[config.mk]
export PLATFORM = ihp-sg13g2
export DESIGN_NAME = pkt_dispatcher
export DESIGN_NICKNAME = d
export VERILOG_FILES = /design/src/rtl/pkt_dispatcher.sv
export SDC_FILE = /design/constraint.sdc
export NUM_CORES = 1
export LEC_CHECK = 0
export ABC_AREA = 1
export BUFFER_PORTS_ARGS = -buffer_cell sg13g2_buf_1
export CORE_ASPECT_RATIO = 2
export CORE_MARGIN = 20
export CORE_UTILIZATION = 50
export CTS_CLUSTER_DIAMETER = 60
export CTS_CLUSTER_SIZE = 6
export DETAILED_ROUTE_END_ITERATION = 10
export PLACE_DENSITY = 0.73
export SLEW_MARGIN = 10
export SYNTH_ARGS = -nofsm -noshare
export SYNTH_HDL_FRONTEND = slang
export SYNTH_SLANG_ARGS = --single-unit
[constraint.sdc]
create_clock -name clk -period 5.15 [get_ports clk]
set_input_delay 0.515 -clock clk [delete_from_list [all_inputs] [get_ports clk]]
set_output_delay 0.515 -clock clk [all_outputs]
set_load 0.05 [all_outputs]
[src/rtl/pkt_dispatcher.sv]
// pkt_dispatcher: writes a streamed packet into packet SRAM, runs the executor on it,
// then reports byte length and error status.
module pkt_dispatcher #(
  parameter int ADDR_W = 32,
  parameter int DATA_W = 32,
  parameter int MAX_WORDS = 512,
  parameter int EXEC_TIMEOUT = 65535
) (
  input  logic              clk,
  input  logic              rst,
  input  logic              s_valid_i,
  output logic              s_ready_o,
  input  logic [DATA_W-1:0] s_data_i,
  input  logic              s_last_i,
  input  logic [3:0]        s_sel_i,
  input  logic [ADDR_W-1:0] pkt_base_i,
  input  logic [ADDR_W-1:0] prog_addr_i,
  output logic              sram_ce_o,
  output logic              sram_we_o,
  output logic [ADDR_W-1:0] sram_addr_o,
  output logic [3:0]        sram_sel_o,
  output logic [DATA_W-1:0] sram_data_o,
  output logic              exec_start_o,
  output logic [ADDR_W-1:0] exec_start_addr_o,
  input  logic              exec_done_i,
  output logic              pkt_done_o,
  output logic [15:0]       pkt_len_o,
  output logic              err_o,
  output logic              busy_o
);
  typedef enum logic [2:0] {IDLE, WRITE, DRAIN, START, WAIT, RELEASE, DONE} state_t;
  localparam int CW = $clog2(EXEC_TIMEOUT + 1);
  state_t state;
  logic [ADDR_W-1:0] base;
  logic [15:0] words;
  logic [3:0] last_sel, sel;
  logic [CW-1:0] cnt;
  logic err, hs, wr, to_done;
  logic [18:0] len;
  assign hs = s_valid_i & s_ready_o;
  assign wr = hs & (state == IDLE | state == WRITE);
  assign sel = (s_last_i & s_sel_i != 4'h0) ? s_sel_i : 4'hf;
  assign to_done = (state == DRAIN & hs & s_last_i) | (state == RELEASE & cnt[0]);
  assign len = {1'b0, words, 2'b00} - 19'd4 + 19'($countones(last_sel));
  always_ff @(posedge clk or negedge rst) begin
    if (!rst) begin
      state <= IDLE;
      base <= '0;
      words <= '0;
      last_sel <= '0;
      cnt <= '0;
      err <= 1'b0;
      s_ready_o <= 1'b0;
      sram_ce_o <= 1'b0;
      sram_we_o <= 1'b0;
      sram_addr_o <= '0;
      sram_sel_o <= '0;
      sram_data_o <= '0;
      exec_start_o <= 1'b0;
      exec_start_addr_o <= '0;
      pkt_done_o <= 1'b0;
      pkt_len_o <= '0;
      err_o <= 1'b0;
      busy_o <= 1'b0;
    end else begin
      sram_ce_o <= wr;
      sram_we_o <= wr;
      pkt_done_o <= to_done;
      if (wr) begin
        sram_addr_o <= state == IDLE ? pkt_base_i : base + ADDR_W'({words, 2'b00});
        sram_sel_o <= sel;
        sram_data_o <= s_data_i;
        last_sel <= sel;
        words <= (state == IDLE ? 16'd0 : words) + 16'd1;
      end
      if (to_done) begin
        pkt_len_o <= |len[18:16] ? 16'hffff : len[15:0];
        err_o <= err;
      end
      case (state)
        IDLE: begin
          s_ready_o <= 1'b1;
          if (hs) begin
            base <= pkt_base_i;
            exec_start_addr_o <= prog_addr_i;
            err <= (MAX_WORDS == 1) & !s_last_i;
            busy_o <= 1'b1;
            state <= MAX_WORDS == 1 ? DRAIN : WRITE;
          end
        end
        WRITE: if (hs & !s_last_i & ({16'd0, words} == 32'(MAX_WORDS - 1))) begin
          state <= DRAIN;
          err <= 1'b1;
        end
        START: begin
          cnt <= '0;
          state <= WAIT;
        end
        WAIT: if (exec_done_i | (32'(cnt) == EXEC_TIMEOUT - 1)) begin
          err <= err | !exec_done_i;
          exec_start_o <= 1'b0;
          cnt <= '0;
          state <= RELEASE;
        end else cnt <= cnt + 1'b1;
        RELEASE: cnt <= cnt + 1'b1;
        DONE: begin
          state <= IDLE;
          s_ready_o <= 1'b1;
          busy_o <= 1'b0;
        end
        default: state <= state;
      endcase
      // last word of an accepted packet launches the executor from IDLE or WRITE
      if (wr & s_last_i) begin
        state <= START;
        s_ready_o <= 1'b0;
        exec_start_o <= 1'b1;
      end
      if (to_done) begin
        state <= DONE;
        s_ready_o <= 1'b0;
      end
    end
  end
endmodule

==> impl_metrics.json, run 1 <==
{
  "place_inst": 1276,
  "yosysTopAreaCell": "dfrbpq_1",
  "core_area_mm2": 0.0333,
  "rsz0062_at_grt": "false",
  "switchingPower_uw": 476,
  "synth_flop_cell": "dfrbpq_1",
  "utilization": 0.606,
  "grt_pass1_vias": 7866,
  "well_tap_count": 0,
  "htreeDepth": 5,
  "io_pins": 228,
  "final_cell_area_mm2": 0.0202,
  "hpwl_mm": 28.8,
  "max_freq_ghz": 0.414,
  "cts-root-buf": "buf_8",
  "firstDrtPassIters": 5,
  "cts_tree": "done",
  "grt_overflow_total": 0,
  "portBuffers": 227,
  "row_count": 68,
  "syn_inst": 1025,
  "setup_viol": 0,
  "place_congestion": 0.545,
  "cts_hold_buf": 0,
  "pwr-share-comb": 0.014,
  "setup.worst_path.start_class": "flop",
  "synth_most_common_cell": "dfrbpq_1",
  "cap_violations": 0,
  "setup_tns_ns": 0,
  "setup.worst_path.class": "flop to flop",
  "synth_fp_nets": 1130,
  "drt_first_iter_violations": 357,
  "fin_crit_ns": 2.41,
  "sw_frac_of_total": 0.143,
  "end_kind": "flop",
  "drt-metal2-wl_mm": 19.0,
  "cts_max_path_buffers": 3,
  "status": "finished with violations",
  "drv_fanout": 1,
  "vias": 7842,
  "nNetsFinal": 1432,
  "worstMarginPinSlew_ns": 0.344,
  "die_h_um": 300,
  "yosysTopAreaCellShare": 0.552,
  "clock_skew_ns": 0.00840,
  "clkPwrFrac": 0.412,
  "yosysSeqAreaShare": 0.552,
  "synth_warnings": 1,
  "drive_above_1_share": 0.0505,
  "p_int_uw": 2850,
  "synth_common_cells": "190 x dfrbpq_1, 162 x nand2_1, 135 x inv_1, 81 x nor2_1, 78 x o21ai_1",
  "grt_start_max_net_pins": 17,
  "route.antenna.remaining_nets": 0,
  "clock_latency_ns": 0.37,
  "failed_checks": "fanout limit",
  "critical_path.max_fanout": 8,
  "wl_mm": 35.8,
  "vias_per_cell": 5.91,
  "die_area_mm2": 0.0509,
  "cts.clk_slew.worst_paths_ns": 0.03,
  "area_growth_pct": 19.6,
  "cts_setup_buffers": 0,
  "grt_usage": 0.0950,
  "hold_viol": 0,
  "drc": 0,
  "arrival_ns": 2.66,
  "die_x_um": 170,
  "fin_cells": 1327,
  "powerDensity_mw_per_mm2": 165,
  "timing.final.crit_share": 0.469,
  "dr_wl_metal3_mm": 15.3,
  "grt_pass1_wl_mm": 54.4,
  "cp.required_ns": 5.40,
  "wl_per_cell_um": 27.0,
  "hold_path.class": "flop to flop",
  "grt_antenna_before_repair": 0,
  "ys_ff_latch": 190,
  "relSlewSlack": 0.863,
  "nFillCells": 1755,
  "start_util": 0.507,
  "cts-buffers-inserted": 49,
  "seqPwrFrac": 0.574,
  "diodes": 0,
  "synth_area_leaders": "dfrbpq_1 55%, mux2_1 7.5%, nand2_1 7.0%, inv_1 4.4%, o21ai_1 4.2%",
  "leakage_uw": 0.934,
  "yosysUniqueCellTypes": 30,
  "placed_area_mm2": 0.0187,
  "syn_area_mm2": 0.0169,
  "cts_resized": 0,
  "wl_metal4_mm": 1.52,
  "ir_worst_vdd_mv": 4.42,
  "clkSinkCount": 190,
  "syn_area_per_cell_um2": 16.5,
  "drv_slew": 0
}
## critical path, stage by stage, from the launching register on
cell and delay [ns]:
dfrbpq_1 0.21, nor2_1 0.26, inv_1 0.22, nor2_1 0.27, inv_1 0.27, nor2_1 0.18
buf_1 0.24, buf_1 0.20, buf_1 0.23, mux2_1 0.21
## area by class of cell
| type | instances | area (um^2) | area share |
|---|---|---|---|
| Multi-Input combinational cell | 649 | 6440 | 0.319 |
| Timing Repair Buffer | 300 | 2180 | 0.108 |
| Clock inverter | 2 | 10.9 | 0.000539 |
| Clock buffer | 49 | 1500 | 0.0745 |
| Inverter | 137 | 749 | 0.0371 |
| Sequential cell | 190 | 9310 | 0.461 |
## logic make-up (layout without fill, tap and decap cells)
group / count (synthesis) / after routing / synth area share
and+or+nand+nor: 370 / 370 / 0.177
AOI/OAI and AO/OA: 175 / 175 / 0.0995
xor gates and xnor gates: 34 / 34 / 0.0292
DFF: 190 / 190 / 0.552
muxes: 70 / 70 / 0.0753
buffers and inverters: 186 / 488 / 0.0672
## per-layer routing
layer	up-vias	global-route usage	part of all wire
Metal1	4104	-	-
Metal3	204	0.140	0.43
Metal2	3532	0.250	0.53
Metal5	-	0	0.00014
Metal4	2	0.00322	0.043
## registers in the layout, summed over array words and instances (netlist names)
register	count
base	32
busy_o	1
cnt	16
err	1
err_o	1
exec_start_addr_o	32
exec_start_o	1
last_sel	4
pkt_done_o	1
pkt_len_o	16
s_ready_o	1
sram_addr_o	32
sram_data_o	32
sram_we_o	1
state	3
words	16
## metrics by stage
step	power, uW	hold WS [ns]	setup WS [ns]
after floorplan	1930	0.275	3.09
after global placement	1970	0.279	2.80
after detailed placement	1970	0.282	2.78
after CTS	3340	0.290	2.77
after global routing	3400	0.280	2.51
final	3320	0.285	2.74
## path summary, 6_finish.rpt
kind,start,endpoint,slack [ns],cells past startpoint
min in group asynchronous,rst,sram_data_o[8],0.41,1
max in group asynchronous,rst,cnt[12],3.51,6
setup reg to reg,state[2],exec_start_addr_o[30],2.74,9
setup / recovery,state[2],exec_start_addr_o[30],2.74,9
hold reg to reg,pkt_len_o[13],pkt_len_o[13],0.28,2
hold / removal,pkt_len_o[13],pkt_len_o[13],0.28,2
## power by group through the flow
stage	Combinational, uW	Clock [uW]	Sequential (uW)
finish	46.1	1370	1910
global route	51.7	1440	1910
CTS	47.1	1380	1910
detailed placement	46.6	0	1930
global placement	45.9	0	1930
floorplan	1.94	0	1930
## cell usage in the layout, fill, tap and decap left out, types with 33 or more instances in the layout
cell type and n:
a21oi_1 62, nor2_1 81, nand3_1 38, dfrbpq_1 190, o21ai_1 78, nor3_1 33
mux2_1 70, buf_1 300, nand2_1 162, inv_1 137, buf_8 33
(Power assumes the default switching activity.)
==> run 2: changes to the inputs <==
clock period = 2.5 ns   (was 5.15 ns; I/O delays follow)
==> impl_metrics.json, run 2 (synthesis results as in run 1) <==
{
  "vias": 7858,
  "cts-buffers-inserted": 49,
  "grt_start_max_net_pins": 17,
  "critical_path.max_fanout": 8,
  "nNetsFinal": 1445,
  "end_kind": "flop",
  "start_util": 0.507,
  "clock_skew_ns": 0.00747,
  "drive_above_1_share": 0.0515,
  "slowest_delay_ns": 0.20,
  "hold_path.class": "input port to flop",
  "cts.clk_slew.worst_paths_ns": 0.03,
  "cts_setup_buffers": 0,
  "clkSinkCount": 190,
  "core_area_mm2": 0.0333,
  "powerDensity_mw_per_mm2": 338,
  "nFillCells": 1712,
  "drt_first_iter_violations": 436,
  "fin_crit_ns": 2.23,
  "hpwl_mm": 29.4,
  "io_pins": 228,
  "worstMarginPinSlew_ns": 0.302,
  "die_h_um": 300,
  "crit_top_cell": "nand2_1",
  "rsz0062_at_grt": "false",
  "ir_worst_vdd_mv": 5.53,
  "grt_antenna_before_repair": 0,
  "row_count": 68,
  "setup_tns_ns": 0,
  "wl_per_cell_um": 26.9,
  "setup.worst_path.start_class": "flop",
  "final_cell_mix": "311 x buf_1, 190 x dfrbpq_1, 162 x nand2_1",
  "cts_resized": 0,
  "drv_slew": 0,
  "area_growth_pct": 20.2,
  "drc": 0,
  "hold_viol": 0,
  "multi_input_area_mm2": 0.00644,
  "route.antenna.remaining_nets": 0,
  "well_tap_count": 0,
  "wl_mm": 36.0,
  "cp_cell_sequence": "inv_1 > nand2_1 > nand2_1 > xnor2_1 > nand2_1 > o21ai_1 > nor2_1 > inv_1 > nor2_1 > inv_2 > nor3_2 > nor4_2 > or2_1 > nand3_1 > nand2_1 > xnor2_1 > nand2b_1 > nor2_2 > buf_1 > a22oi_1",
  "cts_tree": "done",
  "cp.required_ns": 2.74,
  "die_x_um": 170,
  "diodes": 0,
  "crit_family": "simple AND/OR/NAND/NOR gates",
  "arrival_ns": 2.47,
  "htreeDepth": 5,
  "cts-root-buf": "buf_8",
  "register_area_mm2": 0.00931,
  "portBuffers": 227,
  "clock_latency_ns": 0.37,
  "vias_per_cell": 5.86,
  "status": "finished with violations",
  "failed_checks": "fanout limit",
  "grt_pass1_vias": 7840,
  "grt_pass1_wl_mm": 54.7,
  "mostFrequentLayoutCell": "buf_1",
  "cts_max_path_buffers": 3,
  "grt_usage": 0.0954,
  "cts_hold_buf": 0,
  "leakage_uw": 0.941,
  "crit_slowest_cell": "buf_1",
  "setup.worst_path.class": "flop to flop",
  "place_congestion": 0.549,
  "grt_overflow_total": 0,
  "firstDrtPassIters": 5,
  "path_buf_inv": 4,
  "max_freq_ghz": 0.449,
  "relSlewSlack": 0.880,
  "cap_violations": 0,
  "setup_viol": 0,
  "timing.final.crit_share": 0.891,
  "die_area_mm2": 0.0509,
  "p_total_uw": 6850,
  "drv_fanout": 1
}
run 2: changes by cell type in the layout (fill, tap and decap cells not counted), sizes merged:
cell  delta
buf     +13
run 2: layer usage:
metal	wire, um	share of wire	global-route usage
Metal2	19500	0.54	0.257
Metal3	14900	0.41	0.136
Metal4	1580	0.044	0.00259
Metal5	19	0.00053	0
run 2: tightest hold or removal path: cells and delay by family:
kind,cells,cell delay [ns]
buffers and inverters,1,0.06
AOI/OAI and AO/OA,1,0.04
and+or+nand+nor,1,0.04
run 2: path summary, 6_finish.rpt:
| check | from | end | slack, ns | depth (start not counted) |
|---|---|---|---|---|
| hold / removal | pkt_base_i[31] | base[31] | 0.06 | 3 |
| hold reg to reg | sram_addr_o[20] | sram_addr_o[20] | 0.29 | 2 |
| max in group asynchronous | rst | sram_addr_o[0] | 1.49 | 4 |
| min in group asynchronous | rst | sram_data_o[3] | 0.25 | 1 |
| setup / recovery | last_sel[1] | pkt_len_o[2] | 0.27 | 20 |
| setup reg to reg | last_sel[1] | pkt_len_o[2] | 0.27 | 20 |
run 2: cell type report:
type | instances | area share
Clock buffer | 49 | 0.0742
Clock inverter | 2 | 0.000537
Inverter | 137 | 0.0369
Multi-Input combinational cell | 649 | 0.317
Sequential cell | 190 | 0.459
Timing Repair Buffer | 313 | 0.112
run 2: through the flow:
step                cell area, um^2   util  hold WS, ns  cells  setup WS (ns)
global placement              18800  0.563        0.277   1289          0.385
CTS                           20300  0.609       0.0292   1340          0.303
finish                        20300  0.609       0.0559   1340          0.272
floorplan                     16900      -        0.275   1025          0.437
global route                  20300  0.609       0.0230   1340         0.0133
detailed placement            18800  0.563        0.283   1289          0.320
run 2: power by group:
part / total, uW / switching, uW / internal (uW)
Combinational: 95.9 / 61.9 / 33.9
Sequential: 3930 / 0 / 3930
Clock: 2820 / 922 / 1900
Total: 6850 / 984 / 5870
==> run 3: changes to the inputs <==
--- a/config.mk
+++ b/config.mk
@@ -8,5 +8,4 @@
 export ABC_AREA = 1
 export BUFFER_PORTS_ARGS = -buffer_cell sg13g2_buf_1
-export CORE_ASPECT_RATIO = 2
 export CORE_MARGIN = 20
 export CORE_UTILIZATION = 50
==> constraint.sdc (replaced) <==
create_clock -name clk -period 2.5 [get_ports clk]
set_input_delay 0.25 -clock clk [delete_from_list [all_inputs] [get_ports clk]]
set_output_delay 0.25 -clock clk [all_outputs]
set_load 0.01 [all_outputs]
==> impl_metrics.json, run 3 (synthesis results as in run 1) <==
{
  "grt_antenna_before_repair": 0,
  "pwr-share-comb": 0.014,
  "cp_cell_sequence": "nand2_2 > o21ai_1 > nand2_2 > nand2_2 > nand3_1 > nand2_2 > nand3_1 > nand2_2 > nand3_1 > nand2_2 > nand3_1 > nand2_2 > nand2_2 > nand2_2 > nand3_1 > nor3_2 > buf_8 > nand2_1 > nand2_1 > nand3_1 > nand2_1 > nand2_1",
  "portBuffers": 227,
  "wl_per_cell_um": 27.1,
  "setup.worst_path.class": "flop to flop",
  "switchingPower_uw": 992,
  "path_buf_inv": 1,
  "cp.required_ns": 2.75,
  "cts-root-buf": "buf_8",
  "end_kind": "flop",
  "well_tap_count": 0,
  "row_count": 47,
  "die_area_mm2": 0.0501,
  "drt_first_iter_violations": 379,
  "start_util": 0.518,
  "mostFrequentLayoutCell": "buf_1",
  "cts_tree": "done",
  "relSlewSlack": 0.832,
  "drv_slew": 0,
  "worstMarginPinSlew_ns": 0.421,
  "sw_frac_of_total": 0.145,
  "hpwl_mm": 29.3,
  "powerDensity_mw_per_mm2": 337,
  "wl_mm": 36.4,
  "slowest_delay_ns": 0.24,
  "hold_path.class": "input port to flop",
  "timing.final.crit_share": 0.902,
  "cts-buffers-inserted": 49,
  "drive_above_1_share": 0.0544,
  "firstDrtPassIters": 5,
  "rsz0062_at_grt": "false",
  "die_x_um": 224,
  "failed_checks": "fanout limit",
  "final_cell_mix": "309 x buf_1, 190 x dfrbpq_1, 162 x nand2_1",
  "area_growth_pct": 20.5,
  "drc": 0,
  "fin_crit_ns": 2.25,
  "max_freq_ghz": 0.444,
  "grt_start_max_net_pins": 17,
  "clock_latency_ns": 0.37,
  "vias": 7931,
  "cap_violations": 0,
  "route.antenna.remaining_nets": 0,
  "grt_overflow_total": 0,
  "die_h_um": 224,
  "nFillCells": 1657,
  "place_congestion": 0.626,
  "io_pins": 228,
  "crit_top_cell": "nand2_2",
  "leakage_uw": 0.892,
  "vias_per_cell": 5.91,
  "clkSinkCount": 190,
  "clock_skew_ns": 0.00576,
  "ir_worst_vdd_mv": 12.3,
  "setup_viol": 0,
  "p_int_uw": 5870,
  "status": "finished with violations",
  "drv_fanout": 1,
  "grt_pass1_wl_mm": 56.4,
  "fin_cells": 1342,
  "clkPwrFrac": 0.412,
  "cts_max_path_buffers": 3,
  "setup_tns_ns": 0,
  "critical_path.max_fanout": 8,
  "core_area_mm2": 0.0326,
  "nNetsFinal": 1447,
  "cts.clk_slew.worst_paths_ns": 0.03,
  "setup.worst_path.start_class": "flop",
  "grt_pass1_vias": 8273,
  "grt_usage": 0.0957,
  "crit_family": "simple AND/OR/NAND/NOR gates",
  "diodes": 0,
  "crit_slowest_cell": "dfrbpq_1",
  "seqPwrFrac": 0.573,
  "htreeDepth": 5,
  "hold_viol": 0,
  "place_inst": 1290,
  "arrival_ns": 2.51
}
-- run 3: worst paths after layout --
path / slack, ns / to / start / depth (start not counted)
worst max-delay path: 0.25 / sram_addr_o[31] / words[0] / 22
worst min-delay path: 0.06 / base[25] / pkt_base_i[25] / 3
worst max register to register: 0.25 / sram_addr_o[31] / words[0] / 22
worst min register to register: 0.29 / sram_addr_o[31] / sram_addr_o[31] / 2
max in group asynchronous: 1.46 / sram_data_o[3] / rst / 4
min in group asynchronous: 0.47 / sram_data_o[5] / rst / 2
-- run 3: area by class of cell --
| class | count | area (um^2) | share of cell area |
|---|---|---|---|
| Inverter | 137 | 749 | 0.0369 |
| Timing Repair Buffer | 315 | 2320 | 0.114 |
| Clock inverter | 2 | 10.9 | 0.000535 |
| Multi-Input combinational cell | 649 | 6440 | 0.317 |
| Sequential cell | 190 | 9310 | 0.458 |
| Clock buffer | 49 | 1500 | 0.0740 |
-- run 3: stage by stage --
stage	worst slack (ns)	hold WS, ns	power (uW)	util	cell area [um^2]
floorplan	0.608	0.275	3970	-	16900
global placement	0.278	0.282	4060	0.577	18800
detailed placement	0.164	0.280	4070	0.577	18800
CTS	0.135	0.0229	6880	0.623	20300
global route	0.0635	0.0279	7020	0.624	20300
finish	0.246	0.0551	6860	0.624	20300
-- run 3: worst register-to-register path, stage by stage (launching register included) --
cell and delay (ns):
dfrbpq_1 0.24, nand2_2 0.08, o21ai_1 0.20, nand2_2 0.10, nand2_2 0.05, nand3_1 0.13, nand2_2 0.06, nand3_1 0.10
nand2_2 0.06, nand3_1 0.10, nand2_2 0.05, nand3_1 0.08, nand2_2 0.06, nand2_2 0.06, nand2_2 0.05, nand3_1 0.19
nor3_2 0.16, buf_8 0.12, nand2_1 0.06, nand2_1 0.05, nand3_1 0.06, nand2_1 0.05, nand2_1 0.04
-- run 3: layer usage --
layer,vias up,routed length [um],track usage
Metal5,-,51,0
Metal4,7,1050,0.00104
Metal3,176,17600,0.165
Metal2,3619,17700,0.223
Metal1,4129,-,-
-- run 3: repair_timing --
item	4_1_cts	5_1_grt
hold buffers	0	0
resized for setup	0	0
endpoints found under the setup margin	0	6
setup buffers	0	1
-- run 3: power groups by stage --
stage	Sequential, uW	Combinational (uW)	Clock [uW]
global route	3930	110	2980
CTS	3930	100	2850
finish	3930	98.7	2830
floorplan	3970	3.90	0
detailed placement	3970	99.1	0
global placement	3970	96.7	0
